$ cat src/rtl/ccsds123_in_sched.sv
// rtl/ccsds123_in_sched.sv - packs a serial sample stream into PIPELINES-lane beats per image
// One accumulator plus one output register; a completed beat waits in the accumulator if the output is busy.
module ccsds123_in_sched #(
    parameter int PIPELINES = 4,
    parameter int D         = 16,
    parameter int NX        = 32,
    parameter int NY        = 32,
    parameter int NZ        = 16
) (
    input  logic                   clk,
    input  logic                   aresetn,
    input  logic [D-1:0]           s_tdata,
    input  logic                   s_tvalid,
    output logic                   s_tready,
    output logic [PIPELINES*D-1:0] m_tdata,
    output logic                   m_tvalid,
    input  logic                   m_tready,
    output logic [PIPELINES-1:0]   m_tkeep,
    output logic                   m_tlast,
    output logic                   image_done,
    output logic [15:0]            image_count
);

    localparam int N  = NX * NY * NZ;
    localparam int CW = $clog2(N + 1);
    localparam int LW = (PIPELINES > 1) ? $clog2(PIPELINES) : 1;

    logic [PIPELINES-1:0][D-1:0] r_acc;
    logic [LW-1:0]               r_lane_idx;
    logic [CW-1:0]               r_sample_cnt;
    logic                        r_acc_full;
    logic                        r_acc_last;
    logic [PIPELINES*D-1:0]      r_m_tdata;
    logic                        r_m_tvalid;
    logic [PIPELINES-1:0]        r_m_tkeep;
    logic                        r_m_tlast;
    logic                        r_image_done;
    logic [15:0]                 r_image_count;

    logic                        w_in_hs;
    logic                        w_out_hs;
    logic                        w_out_free;
    logic                        w_last_smp;
    logic                        w_complete;
    logic                        w_load;
    logic                        w_beat_last;
    logic [PIPELINES-1:0][D-1:0] w_beat;
    logic [PIPELINES-1:0]        w_keep;

    assign s_tready    = !r_acc_full;
    assign w_in_hs     = s_tvalid && !r_acc_full;
    assign w_out_hs    = r_m_tvalid && m_tready;
    assign w_out_free  = !r_m_tvalid || m_tready;
    assign w_last_smp  = (r_sample_cnt == CW'(N - 1));
    assign w_complete  = w_in_hs && ((r_lane_idx == LW'(PIPELINES - 1)) || w_last_smp);
    assign w_load      = w_out_free && (w_complete || r_acc_full);
    assign w_beat_last = w_in_hs ? w_last_smp : r_acc_last;

    // Unfilled lanes are already zero because the accumulator is cleared on every transfer.
    always_comb begin
        w_beat = r_acc;
        w_keep = '0;
        for (int k = 0; k < PIPELINES; k++) begin
            if (w_in_hs && (LW'(k) == r_lane_idx)) begin
                w_beat[k] = s_tdata;
            end
            w_keep[k] = (LW'(k) <= r_lane_idx);
        end
    end

    always_ff @(posedge clk or negedge aresetn) begin
        if (!aresetn) begin
            r_acc         <= '0;
            r_lane_idx    <= '0;
            r_sample_cnt  <= '0;
            r_acc_full    <= 1'b0;
            r_acc_last    <= 1'b0;
            r_m_tdata     <= '0;
            r_m_tvalid    <= 1'b0;
            r_m_tkeep     <= '0;
            r_m_tlast     <= 1'b0;
            r_image_done  <= 1'b0;
            r_image_count <= '0;
        end else begin
            if (w_in_hs) begin
                r_sample_cnt <= w_last_smp ? '0 : r_sample_cnt + CW'(1);
            end

            if (w_load) begin
                r_m_tdata  <= w_beat;
                r_m_tkeep  <= w_keep;
                r_m_tlast  <= w_beat_last;
                r_m_tvalid <= 1'b1;
                r_acc      <= '0;
                r_lane_idx <= '0;
                r_acc_full <= 1'b0;
                r_acc_last <= 1'b0;
            end else begin
                if (w_out_hs) begin
                    r_m_tvalid <= 1'b0;
                end
                if (w_in_hs) begin
                    r_acc[r_lane_idx] <= s_tdata;
                    // A completed beat that cannot move keeps lane_idx so its keep mask survives.
                    if (w_complete) begin
                        r_acc_full <= 1'b1;
                        r_acc_last <= w_last_smp;
                    end else begin
                        r_lane_idx <= r_lane_idx + LW'(1);
                    end
                end
            end

            r_image_done <= w_out_hs && r_m_tlast;
            if (w_out_hs && r_m_tlast) begin
                r_image_count <= r_image_count + 16'd1;
            end
        end
    end

    assign m_tdata     = r_m_tdata;
    assign m_tvalid    = r_m_tvalid;
    assign m_tkeep     = r_m_tkeep;
    assign m_tlast     = r_m_tlast;
    assign image_done  = r_image_done;
    assign image_count = r_image_count;

endmodule

$ cat config.mk
export PLATFORM = ihp-sg13g2
export DESIGN_NAME = ccsds123_in_sched
export DESIGN_NICKNAME = d
export VERILOG_FILES = /design/src/rtl/ccsds123_in_sched.sv
export SDC_FILE = /design/constraint.sdc
export NUM_CORES = 1
export LEC_CHECK = 0
export BUFFER_PORTS_ARGS = -buffer_cell sg13g2_buf_2
export CORE_ASPECT_RATIO = 0.7
export CORE_MARGIN = 20
export CORE_UTILIZATION = 62
export CTS_BUF_LIST = sg13g2_buf_4 sg13g2_buf_8
export CTS_CLUSTER_DIAMETER = 200
export DETAILED_ROUTE_END_ITERATION = 6
export GPL_TIMING_DRIVEN = 0
export PLACE_DENSITY_LB_ADDON = 0.25
export SLEW_MARGIN = 20
export SYNTH_ARGS = -nofsm -noshare
export SYNTH_HDL_FRONTEND = slang
export SYNTH_SLANG_ARGS = --single-unit
$ cat constraint.sdc
create_clock -name clk -period 3.3 [get_ports clk]
set_input_delay 0.66 -clock clk [delete_from_list [all_inputs] [get_ports clk]]
set_output_delay 0.66 -clock clk [all_outputs]
set_load 0.02 [all_outputs]
==> results of run 1 <==
-- cell usage in the layout, fill, tap and decap left out, types with 2 or more instances in the layout --
master and n:
inv_1 18, xor2_1 7, nor2_1 7, buf_8 59, buf_1 55, and2_1 67
nand2b_1 5, nand4_1 11, buf_16 2, nand3_1 14, nand2_1 12, buf_2 116
dfrbpq_1 170, nor2b_1 2, buf_4 2, nor3_1 4, a21oi_1 3, mux2_2 9
mux2_1 122, xnor2_1 23
-- worst paths after layout --
kind / cells after the start / endpoint / from
setup / recovery: 12 / m_tdata[48] / s_tvalid
hold / removal: 1 / r_sample_cnt[3] / r_sample_cnt[3]
setup reg to reg: 10 / m_tdata[48] / r_sample_cnt[1]
hold reg to reg: 1 / r_sample_cnt[3] / r_sample_cnt[3]
max in group asynchronous: 5 / r_sample_cnt[10] / aresetn
min in group asynchronous: 3 / r_acc[63] / aresetn
-- flip-flops by register name, summed over array words and instances, names as in the netlist --
| signal | flops |
|---|---|
| r_acc | 64 |
| r_sample_cnt | 15 |
| m_tkeep | 4 |
| r_lane_idx | 2 |
| r_acc_full | 1 |
| image_count | 16 |
| image_done | 1 |
| m_tlast | 1 |
| r_acc_last | 1 |
| m_tdata | 64 |
| m_tvalid | 1 |
-- worst reg2reg max path, stage delays in order, from the launching register on --
cell      delay [ps]
dfrbpq_1         210
nand4_1          290
nor2_2           140
nand4_1          210
nand2_2           90
buf_8            110
buf_16            80
buf_1            290
buf_16           160
buf_1            220
mux2_1           220
-- power breakdown --
part	internal, W	switching, W
Combinational	0.00103	0.000890
Sequential	0.00382	0.000228
Clock	0.00110	0.000618
-- metrics by stage --
stage,cells,cell area (um2)
after floorplan,503,12900
after detailed placement,660,14300
after CTS,719,15500
final,719,15500
after global placement,610,13900
after global routing,719,15500
-- area by class of cell --
type / instances / area [um2]
Clock buffer: 49 / 1160
Multi-Input combinational cell: 297 / 4090
Sequential cell: 170 / 8330
Timing Repair Buffer: 157 / 1330
Inverter: 8 / 43.5
Clock inverter: 10 / 54.4
Buffer: 28 / 474
Fill cell: 744 / 4710
-- logic make-up after synthesis --
group | count (synthesis) | share of synthesized area [%]
flip-flops | 170 | 64.4
multiplexers | 131 | 18.5
AND/OR/NAND/NOR | 130 | 9.27
buffers and inverters | 36 | 4.00
XOR/XNOR | 30 | 3.37
AO/OA/AOI/OAI | 6 | 0.505
-- layer usage --
metal | part of all wire, % | GRT usage (%) | vias to the layer above
Metal5 | 0 | 0 | -
Metal4 | 1.1 | 0.0653 | 0
Metal3 | 45 | 15.7 | 45
Metal2 | 53 | 24.1 | 2173
Metal1 | - | - | 2286
==> impl_metrics.yaml, run 1 <==
clock_tree:
  cts_hold_buffers: 0
  clkLatencyLatePin_ps: 310
  cts_setup_buffers: 0
  cts_tree: "built"
  clockRootBuffer: "buf_8"
  cts.repair.resized: 0
  path_clk_slew_ps: 30
  clock_path_buffers: 3
  cts.sinks: 170
  htree_levels: 5
  cts_buffers: 49
routing:
  drt-vias-per-instance: 6.26
  drt-initial-drc-count: 197
  vias: 4504
  finalWirelength_um: 24700
  wl_per_cell_um: 34.4
  wl_metal2_um: 13200
  metal3_length_um: 11300
  ant_nets: 0
  metal4WireLength_um: 272
  firstDrtPassIters: 4
  drc: 0
setup_path:
  endpoint_kind: "flop"
  crit_type: "input pin to flop"
  cpMaxStageDelayCell: "buf_1"
  rrSetupSlack_ps: 1170
  start_kind: "input pin"
  path_max_fanout: 8
  cp_slowest_stage_delay_ps: 290
  cp.required_ps: 3480
  critPathArrivalTime_ps: 2470
  crit_family: "buffers and inverters"
  crit_chain: "buf_2 > nand2b_1 > buf_4 > nor3_1 > nand4_1 > nand2_2 > buf_8 > buf_16 > buf_1 > buf_16 > buf_1 > mux2_1"
  cp_num_buf_inv: 7
sta:
  fmax_ghz: 0.438
  rsz0062_at_grt: "no"
  drv_fanout: 1
  fin_setup_tns_ps: 0
  finalSetupViolCount: 0
  min_period_over_period_pct: 69.2
  hold_viol: 0
  drv_slew: 0
  fin_crit_ps: 2290
  worstMarginPinSlew_ps: 344
  fin_ws_ps: 1010
  clock_skew_ps: 7.60
  slew_headroom_pct: 86.3
  timing.hold.ws_ps: 277
run_status:
  violations: "max-fanout violations"
  outcome: "finished, violations left"
layout:
  layout-drive-gt1-share_pct: 26.8
  syn2layout_area_growth_pct: 19.7
  final_nets: 731
  n_antenna_cell: 0
  fin_util_pct: 76.7
power:
  p_leak_nw: 428
  p_total_w: 0.00768
  power_density_nw_per_um2: 496
  ir_drop_mv: 3.89
placed_design:
  place.gp.congestion: 0.523
  place_ws_ps: 684
  port_buffers: 107
  dp_hpwl_um: 18400
yosys:
  yosys_warnings: 1
  yosys.area.top_type: "dfrbpq_1"
  syn_area_um2: 12900
  synth_most_common_cell: "dfrbpq_1"
  syn-num-nets: 523
  synth-seq-cells: 170
  ys_seq_area_share_pct: 64.4
  synthTopCellsByArea: "dfrbpq_1, mux2_1, and2_1"
  yosysTopAreaCellShare_pct: 64.4
  synth_common_cells: "dfrbpq_1, mux2_1, and2_1, xnor2_1, nand3_1"
  synth_cell_types: 31
  syn_area_per_cell_um2: 25.7
  synth_cells: 503
  ys.flop_type: "dfrbpq_1"
floorplanning:
  rows: 31
  die-area_um2: 34200
  fp.coreArea_um2: 20200
  floorplan.initialDensity_pct: 64.1
  chipHeight_um: 161
  tap_cells: 0
  die_w_um: 213
  num_io_pins: 108
job:
  maxCapViolations: 0
global_route:
  antenna_found_initial: 0
  grt_pass1_vias: 4983
  grt_max_degree: 17
  grt_pass1_wl_um: 37300
  track_usage_pct: 9.74
  grt-ovfl-total: 0
worst_hold_path:
  hold_class: "flop to flop"
(Power assumes the default switching activity.)
==> run 2: changes to the inputs <==
--- a/config.mk
+++ b/config.mk
@@ -8,7 +8,7 @@
 export BUFFER_PORTS_ARGS = -buffer_cell sg13g2_buf_2
 export CORE_ASPECT_RATIO = 0.7
 export CORE_MARGIN = 20
-export CORE_UTILIZATION = 62
+export CORE_UTILIZATION = 58
 export CTS_BUF_LIST = sg13g2_buf_4 sg13g2_buf_8
 export CTS_CLUSTER_DIAMETER = 200
 export DETAILED_ROUTE_END_ITERATION = 6
==> constraint.sdc (replaced) <==
create_clock -name clk -period 2.4 [get_ports clk]
set_input_delay 0.48 -clock clk [delete_from_list [all_inputs] [get_ports clk]]
set_output_delay 0.48 -clock clk [all_outputs]
set_load 0.02 [all_outputs]
==> run 2 against run 1 <==
  * The run still ends with max-fanout violations unresolved
  * Global-route usage shrank 0.63 points
  * Non-clock buffer count down 1
  * Total power rose by 37%
  * Count of clock-buffer cells in the layout unchanged
  * Flip-flop and latch count unchanged
  * Critical path type is now flop to flop
  * Critical endpoint is now m_tdata[51]
  * Largest cell class unchanged
==> impl_metrics.yaml, run 2 (synthesized netlist as in run 1, its figures left out) <==
clock_tree:
  cts.repair.resized: 0
  clock_path_buffers: 3
  path_clk_slew_ps: 30
  clkLatencyLatePin_ps: 300
  htree_levels: 5
  cts.sinks: 170
  cts_buffers: 49
  clockRootBuffer: "buf_8"
  cts_tree: "built"
  cts_hold_buffers: 0
  cts_setup_buffers: 0
global_route:
  track_usage_pct: 9.11
  grt_max_degree: 17
  grt_pass1_wl_um: 36800
  grt_pass1_vias: 4937
  antenna_found_initial: 0
  grt-ovfl-total: 0
layout:
  n_antenna_cell: 0
  layout_common_cells: "dfrbpq_1, mux2_1, buf_2, and2_1, buf_8"
  final_common_cell: "dfrbpq_1"
  layout-drive-gt1-share_pct: 26.9
  final_nets: 730
  final_cells: 718
  syn2layout_area_growth_pct: 19.6
sta:
  fin_ws_ps: 187
  fmax_ghz: 0.452
  clock_skew_ps: 8.36
  drv_fanout: 1
  drv_slew: 0
  slew_headroom_pct: 85.3
  hold_viol: 0
  worstMarginPinSlew_ps: 370
  fin_crit_ps: 2210
  rsz0062_at_grt: "no"
  finalSetupViolCount: 0
  min_period_over_period_pct: 92.2
setup_path:
  path_max_fanout: 8
  critPathArrivalTime_ps: 2390
  endpoint_kind: "flop"
  cp.required_ps: 2580
  timing.rr.start: "r_sample_cnt[1]"
  cp_slowest_stage_delay_ps: 310
  cp_num_buf_inv: 5
  crit_family: "buffers and inverters"
  crit_chain: "nand4_1 > nor2_2 > nand4_1 > nand2_2 > buf_8 > buf_16 > buf_1 > buf_16 > buf_1 > mux2_1"
  r2r_end: "m_tdata[51]"
  start_kind: "flop"
  reg2reg_depth: 10
  rrSetupSlack_ps: 190
  cpMaxStageDelayCell: "nand4_1"
  crit_type: "flop to flop"
routing:
  finalWirelength_um: 24500
  drt-vias-per-instance: 6.20
  drc: 0
  vias: 4453
  wl_per_cell_um: 34.1
  ant_nets: 0
  firstDrtPassIters: 4
  drt-initial-drc-count: 166
floorplanning:
  rows: 32
  chipHeight_um: 165
  floorplan.initialDensity_pct: 60.1
  num_io_pins: 108
  die_w_um: 219
  tap_cells: 0
  fp.coreArea_um2: 21500
  die-area_um2: 36000
placed_design:
  dp_hpwl_um: 18300
  place.gp.congestion: 0.522
  dpl.cell_count: 659
  port_buffers: 107
  place_ws_ps: -73.0
worst_hold_path:
  hold_class: "flop to flop"
  hold_path_end: "r_sample_cnt[14]"
  hold_start: "r_sample_cnt[14]"
  worstHoldPathCells: 2
power:
  p_leak_nw: 506
  ir_drop_mv: 7.66
  intPower_w: 0.00817
  power_density_nw_per_um2: 680
  combPwrFrac_pct: 24.9
  netSwitchingPower_w: 0.00235
  clock_power_share_pct: 22.2
  seq_power_share_pct: 52.9
  swShare_pct: 22.3
job:
  maxCapViolations: 0
run_status:
  violations: "max-fanout violations"
  outcome: "finished, violations left"
## run 2: power groups by stage
stage | Clock (W) | Sequential (W) | Combinational [W]
after CTS | 0.00234 | 0.00557 | 0.00265
after detailed placement | 0 | 0.00559 | 0.00263
after global placement | 0 | 0.00558 | 0.00249
final | 0.00233 | 0.00556 | 0.00262
after global routing | 0.00246 | 0.00563 | 0.00280
after floorplan | 0 | 0.00577 | 0.00152
## run 2: per-stage QoR
stage / total power, W / util (%) / area, um2 / TNS (ps) / hold slack [ps]
global placement: 0.00807 / 64.6 / 13900 / -43190 / 261
floorplan: 0.00729 / - / 12900 / 0 / 246
detailed placement: 0.00822 / 66.2 / 14300 / -460 / 263
finish: 0.0105 / 71.8 / 15500 / 0 / 270
global route: 0.0109 / 71.8 / 15500 / 0 / 282
CTS: 0.0106 / 71.8 / 15500 / 0 / 272
## run 2: worst max-delay path by stage
stage                          startpoint             end  depth (start not counted)
after floorplan                  s_tvalid     m_tdata[47]                          9
after global placement            aresetn  image_count[7]                          1
after detailed placement         s_tvalid     m_tdata[52]                         12
after CTS                 r_sample_cnt[1]     m_tdata[52]                         10
after global routing      r_sample_cnt[0]     m_tdata[48]                         10
final                     r_sample_cnt[1]     m_tdata[51]                         10
## run 2: worst min-delay path, cell delays in order, from the launching register on
cell and delay, ps:
dfrbpq_1 180, nand2_1 40, inv_1 20
## run 2: cell type report
| class | instances | area [um2] |
|---|---|---|
| multi-input combinational | 297 | 4090 |
| timing repair buffer | 156 | 1330 |
| sequential | 170 | 8330 |
| clock inverter | 10 | 54.4 |
| fill | 894 | 6070 |
| inverter | 8 | 43.5 |
| buffer | 28 | 474 |
| clock buffer | 49 | 1160 |
## run 2: metal layers
metal | GRT usage, % | vias to the layer above | share of wire [%] | wire length [um]
Metal5 | 0 | - | 0.0082 | 2
Metal1 | - | 2280 | - | -
Metal2 | 21.8 | 2119 | 52 | 12700
Metal3 | 15.4 | 52 | 47 | 11600
Metal4 | 0 | 2 | 0.88 | 216
==> run 3: changes to the inputs <==
--- a/config.mk
+++ b/config.mk
@@ -5,6 +5,7 @@
 export SDC_FILE = /design/constraint.sdc
 export NUM_CORES = 1
 export LEC_CHECK = 0
+export ABC_AREA = 1
 export BUFFER_PORTS_ARGS = -buffer_cell sg13g2_buf_2
 export CORE_ASPECT_RATIO = 0.7
 export CORE_MARGIN = 20
==> run 3 against run 2 <==
  * The flow still finishes with violations (max-fanout violations)
  * Highest routed layer unchanged
  * Utilization increased by 0.22 points
  * Wire length increased by 11%
  * Count of clock-buffer cells in the layout unchanged
  * Critical path type unchanged
==> impl_metrics.yaml, run 3 <==
placed_design:
  port_buffers: 107
  place_ws_ps: -977
  place.gp.congestion: 0.524
  dp_hpwl_um: 20800
yosys:
  ys.flop_type: "dfrbpq_1"
  ys_seq_area_share_pct: 61.3
  yosys_warnings: 1
  yosysTopAreaCellShare_pct: 61.3
  yosys.area.top_type: "dfrbpq_1"
  synth-seq-cells: 170
  syn_area_per_cell_um2: 16.8
  syn_area_um2: 13600
  syn-num-nets: 828
  synth_cells: 808
  synth_most_common_cell: "dfrbpq_1"
  synth_cell_types: 27
  synthTopCellsByArea: "dfrbpq_1, nand2_1, nor2_1"
  synth_common_cells: "dfrbpq_1, nand2_1, nor2_1, inv_1, nand3_1"
sta:
  finalSetupViolCount: 0
  min_period_over_period_pct: 91.9
  slew_headroom_pct: 87.8
  fmax_ghz: 0.453
  fin_crit_ps: 2210
  drv_fanout: 1
  hold_viol: 0
  fin_ws_ps: 194
  drv_slew: 0
  worstMarginPinSlew_ps: 305
  timing.hold.ws_ps: 277
  clock_skew_ps: 6.42
routing:
  finalWirelength_um: 27200
  drt-initial-drc-count: 266
  firstDrtPassIters: 4
  ant_nets: 0
  wl_per_cell_um: 25.7
  drc: 0
  drt-vias-per-instance: 5.64
  vias: 5952
run_status:
  violations: "max-fanout violations"
  outcome: "finished, violations left"
clock_tree:
  cts_buffers: 49
  clkLatencyLatePin_ps: 300
  cts_tree: "built"
  path_clk_slew_ps: 20
  clock_path_buffers: 3
  cts.sinks: 170
  htree_levels: 5
  cts_hold_buffers: 0
  clockRootBuffer: "buf_8"
floorplanning:
  fp.coreArea_um2: 22800
  tap_cells: 0
  chipHeight_um: 168
  floorplan.initialDensity_pct: 59.8
  die_w_um: 223
  rows: 33
  die-area_um2: 37500
  num_io_pins: 108
layout:
  final_nets: 1068
  layout-drive-gt1-share_pct: 18.6
  final_common_cell: "dfrbpq_1"
  nFillCells: 1040
  n_antenna_cell: 0
  syn2layout_area_growth_pct: 20.6
  layout_common_cells: "dfrbpq_1, nand2_1, nor2_1, buf_2, inv_1"
  fin_util_pct: 72.1
  regArea_um2: 8330
  multiInputGateArea_um2: 4150
global_route:
  grt_pass1_vias: 6274
  antenna_found_initial: 0
  track_usage_pct: 9.86
  grt_pass1_wl_um: 42600
  grt_max_degree: 17
  grt-ovfl-total: 0
setup_path:
  endpoint_kind: "flop"
  cp.required_ps: 2580
  path_max_fanout: 8
  crit_chain: "inv_2 > nand2_2 > nor2_2 > nand4_1 > nor3_2 > nand4_1 > nor3_2 > nand3_1 > buf_2 > nand2_2 > buf_8 > nand2_2 > buf_4 > buf_4 > inv_8 > buf_16 > buf_4 > buf_8 > buf_2 > nor2_1"
  cp_num_buf_inv: 10
  crit_family: "simple AND/OR/NAND/NOR gates"
  critPathArrivalTime_ps: 2390
  crit_type: "flop to flop"
  start_kind: "flop"
  cp_slowest_stage_delay_ps: 190
  cpMaxStageDelayCell: "dfrbpq_1"
job:
  maxCapViolations: 0
worst_hold_path:
  hold_class: "flop to flop"
power:
  ir_drop_mv: 8.38
  p_leak_nw: 505
  power_density_nw_per_um2: 625
[run 3: cell count changes in the layout (fill, tap and decap cells not counted), sizes merged, moves of 9 or more]
cell,change
nand2,+142
nor2,+134
mux2,-131
inv,+90
and2,-66
nand3,+62
a21oi,+53
buf,+52
a21o,+15
nand4,-9
[run 3: report_power, final]
part / total [W] / internal, W / switching, W
combinational: 0.00244 / 0.000950 / 0.00149
sequential: 0.00547 / 0.00522 / 0.000249
clock: 0.00234 / 0.00151 / 0.000835
[run 3: worst paths after layout]
path / from / end / slack [ps] / cells after the start
max: r_acc_full / r_acc[30] / 190 / 20
min: r_sample_cnt[10] / r_sample_cnt[10] / 280 / 1
max reg2reg: r_acc_full / r_acc[30] / 190 / 20
min reg2reg: r_sample_cnt[10] / r_sample_cnt[10] / 280 / 1
max in group asynchronous: aresetn / r_acc[46] / 1140 / 5
min in group asynchronous: aresetn / r_acc[45] / 700 / 3
[run 3: final cells by class]
type,instances,area share (%)
clock inverter,10,0.332
buffer,47,3.44
timing repair buffer,189,9.69
sequential,170,50.8
clock buffer,49,7.05
multi-input combinational,493,25.3
inverter,98,3.34
[run 3: kinds of logic after synthesis]
logic type / after synthesis / share of synthesized area, %
and+or+nand+nor: 395 / 22.7
buffers and inverters: 145 / 8.18
AOI/OAI and AO/OA: 75 / 5.43
DFF: 170 / 61.3
xor gates and xnor gates: 23 / 2.46
[run 3: what timing repair did]
item                                    CTS  global route
pin swaps                                 3             4
setup buffers                             4             5
resized for setup                         7             2
endpoints found under the setup margin  136            62
[run 3: through the flow]
| step | cells | cell area (um2) | TNS [ps] | power, W |
|---|---|---|---|---|
| 2_1_floorplan | 808 | 13600 | 0 | 0.00696 |
| 3_3_place_gp | 915 | 14600 | -65380 | 0.00773 |
| 6_report | 1056 | 16400 | 0 | 0.0103 |
| 5_1_grt | 1056 | 16400 | -26.3 | 0.0107 |
| 4_1_cts | 1051 | 16400 | 0 | 0.0103 |
| 3_5_place_dp | 988 | 15100 | -87270 | 0.00791 |
[run 3: routing by layer]
metal | track usage, % | wire length (um) | vias up
Metal3 | 17.1 | 12900 | 124
Metal2 | 22.9 | 13400 | 2683
Metal5 | 0 | 11 | -
Metal1 | - | - | 3142
Metal4 | 0 | 798 | 3
[run 3: worst reg2reg max path: stages, from the launching register on]
cell,delay [ps]
dfrbpq_1,190
inv_2,50
nand2_2,70
nor2_2,100
nand4_1,150
nor3_2,130
nand4_1,170
nor3_2,120
nand3_1,90
buf_2,110
nand2_2,40
buf_8,90
nand2_2,40
buf_4,80
buf_4,130
inv_8,40
buf_16,70
buf_4,130
buf_8,100
buf_2,140
nor2_1,50
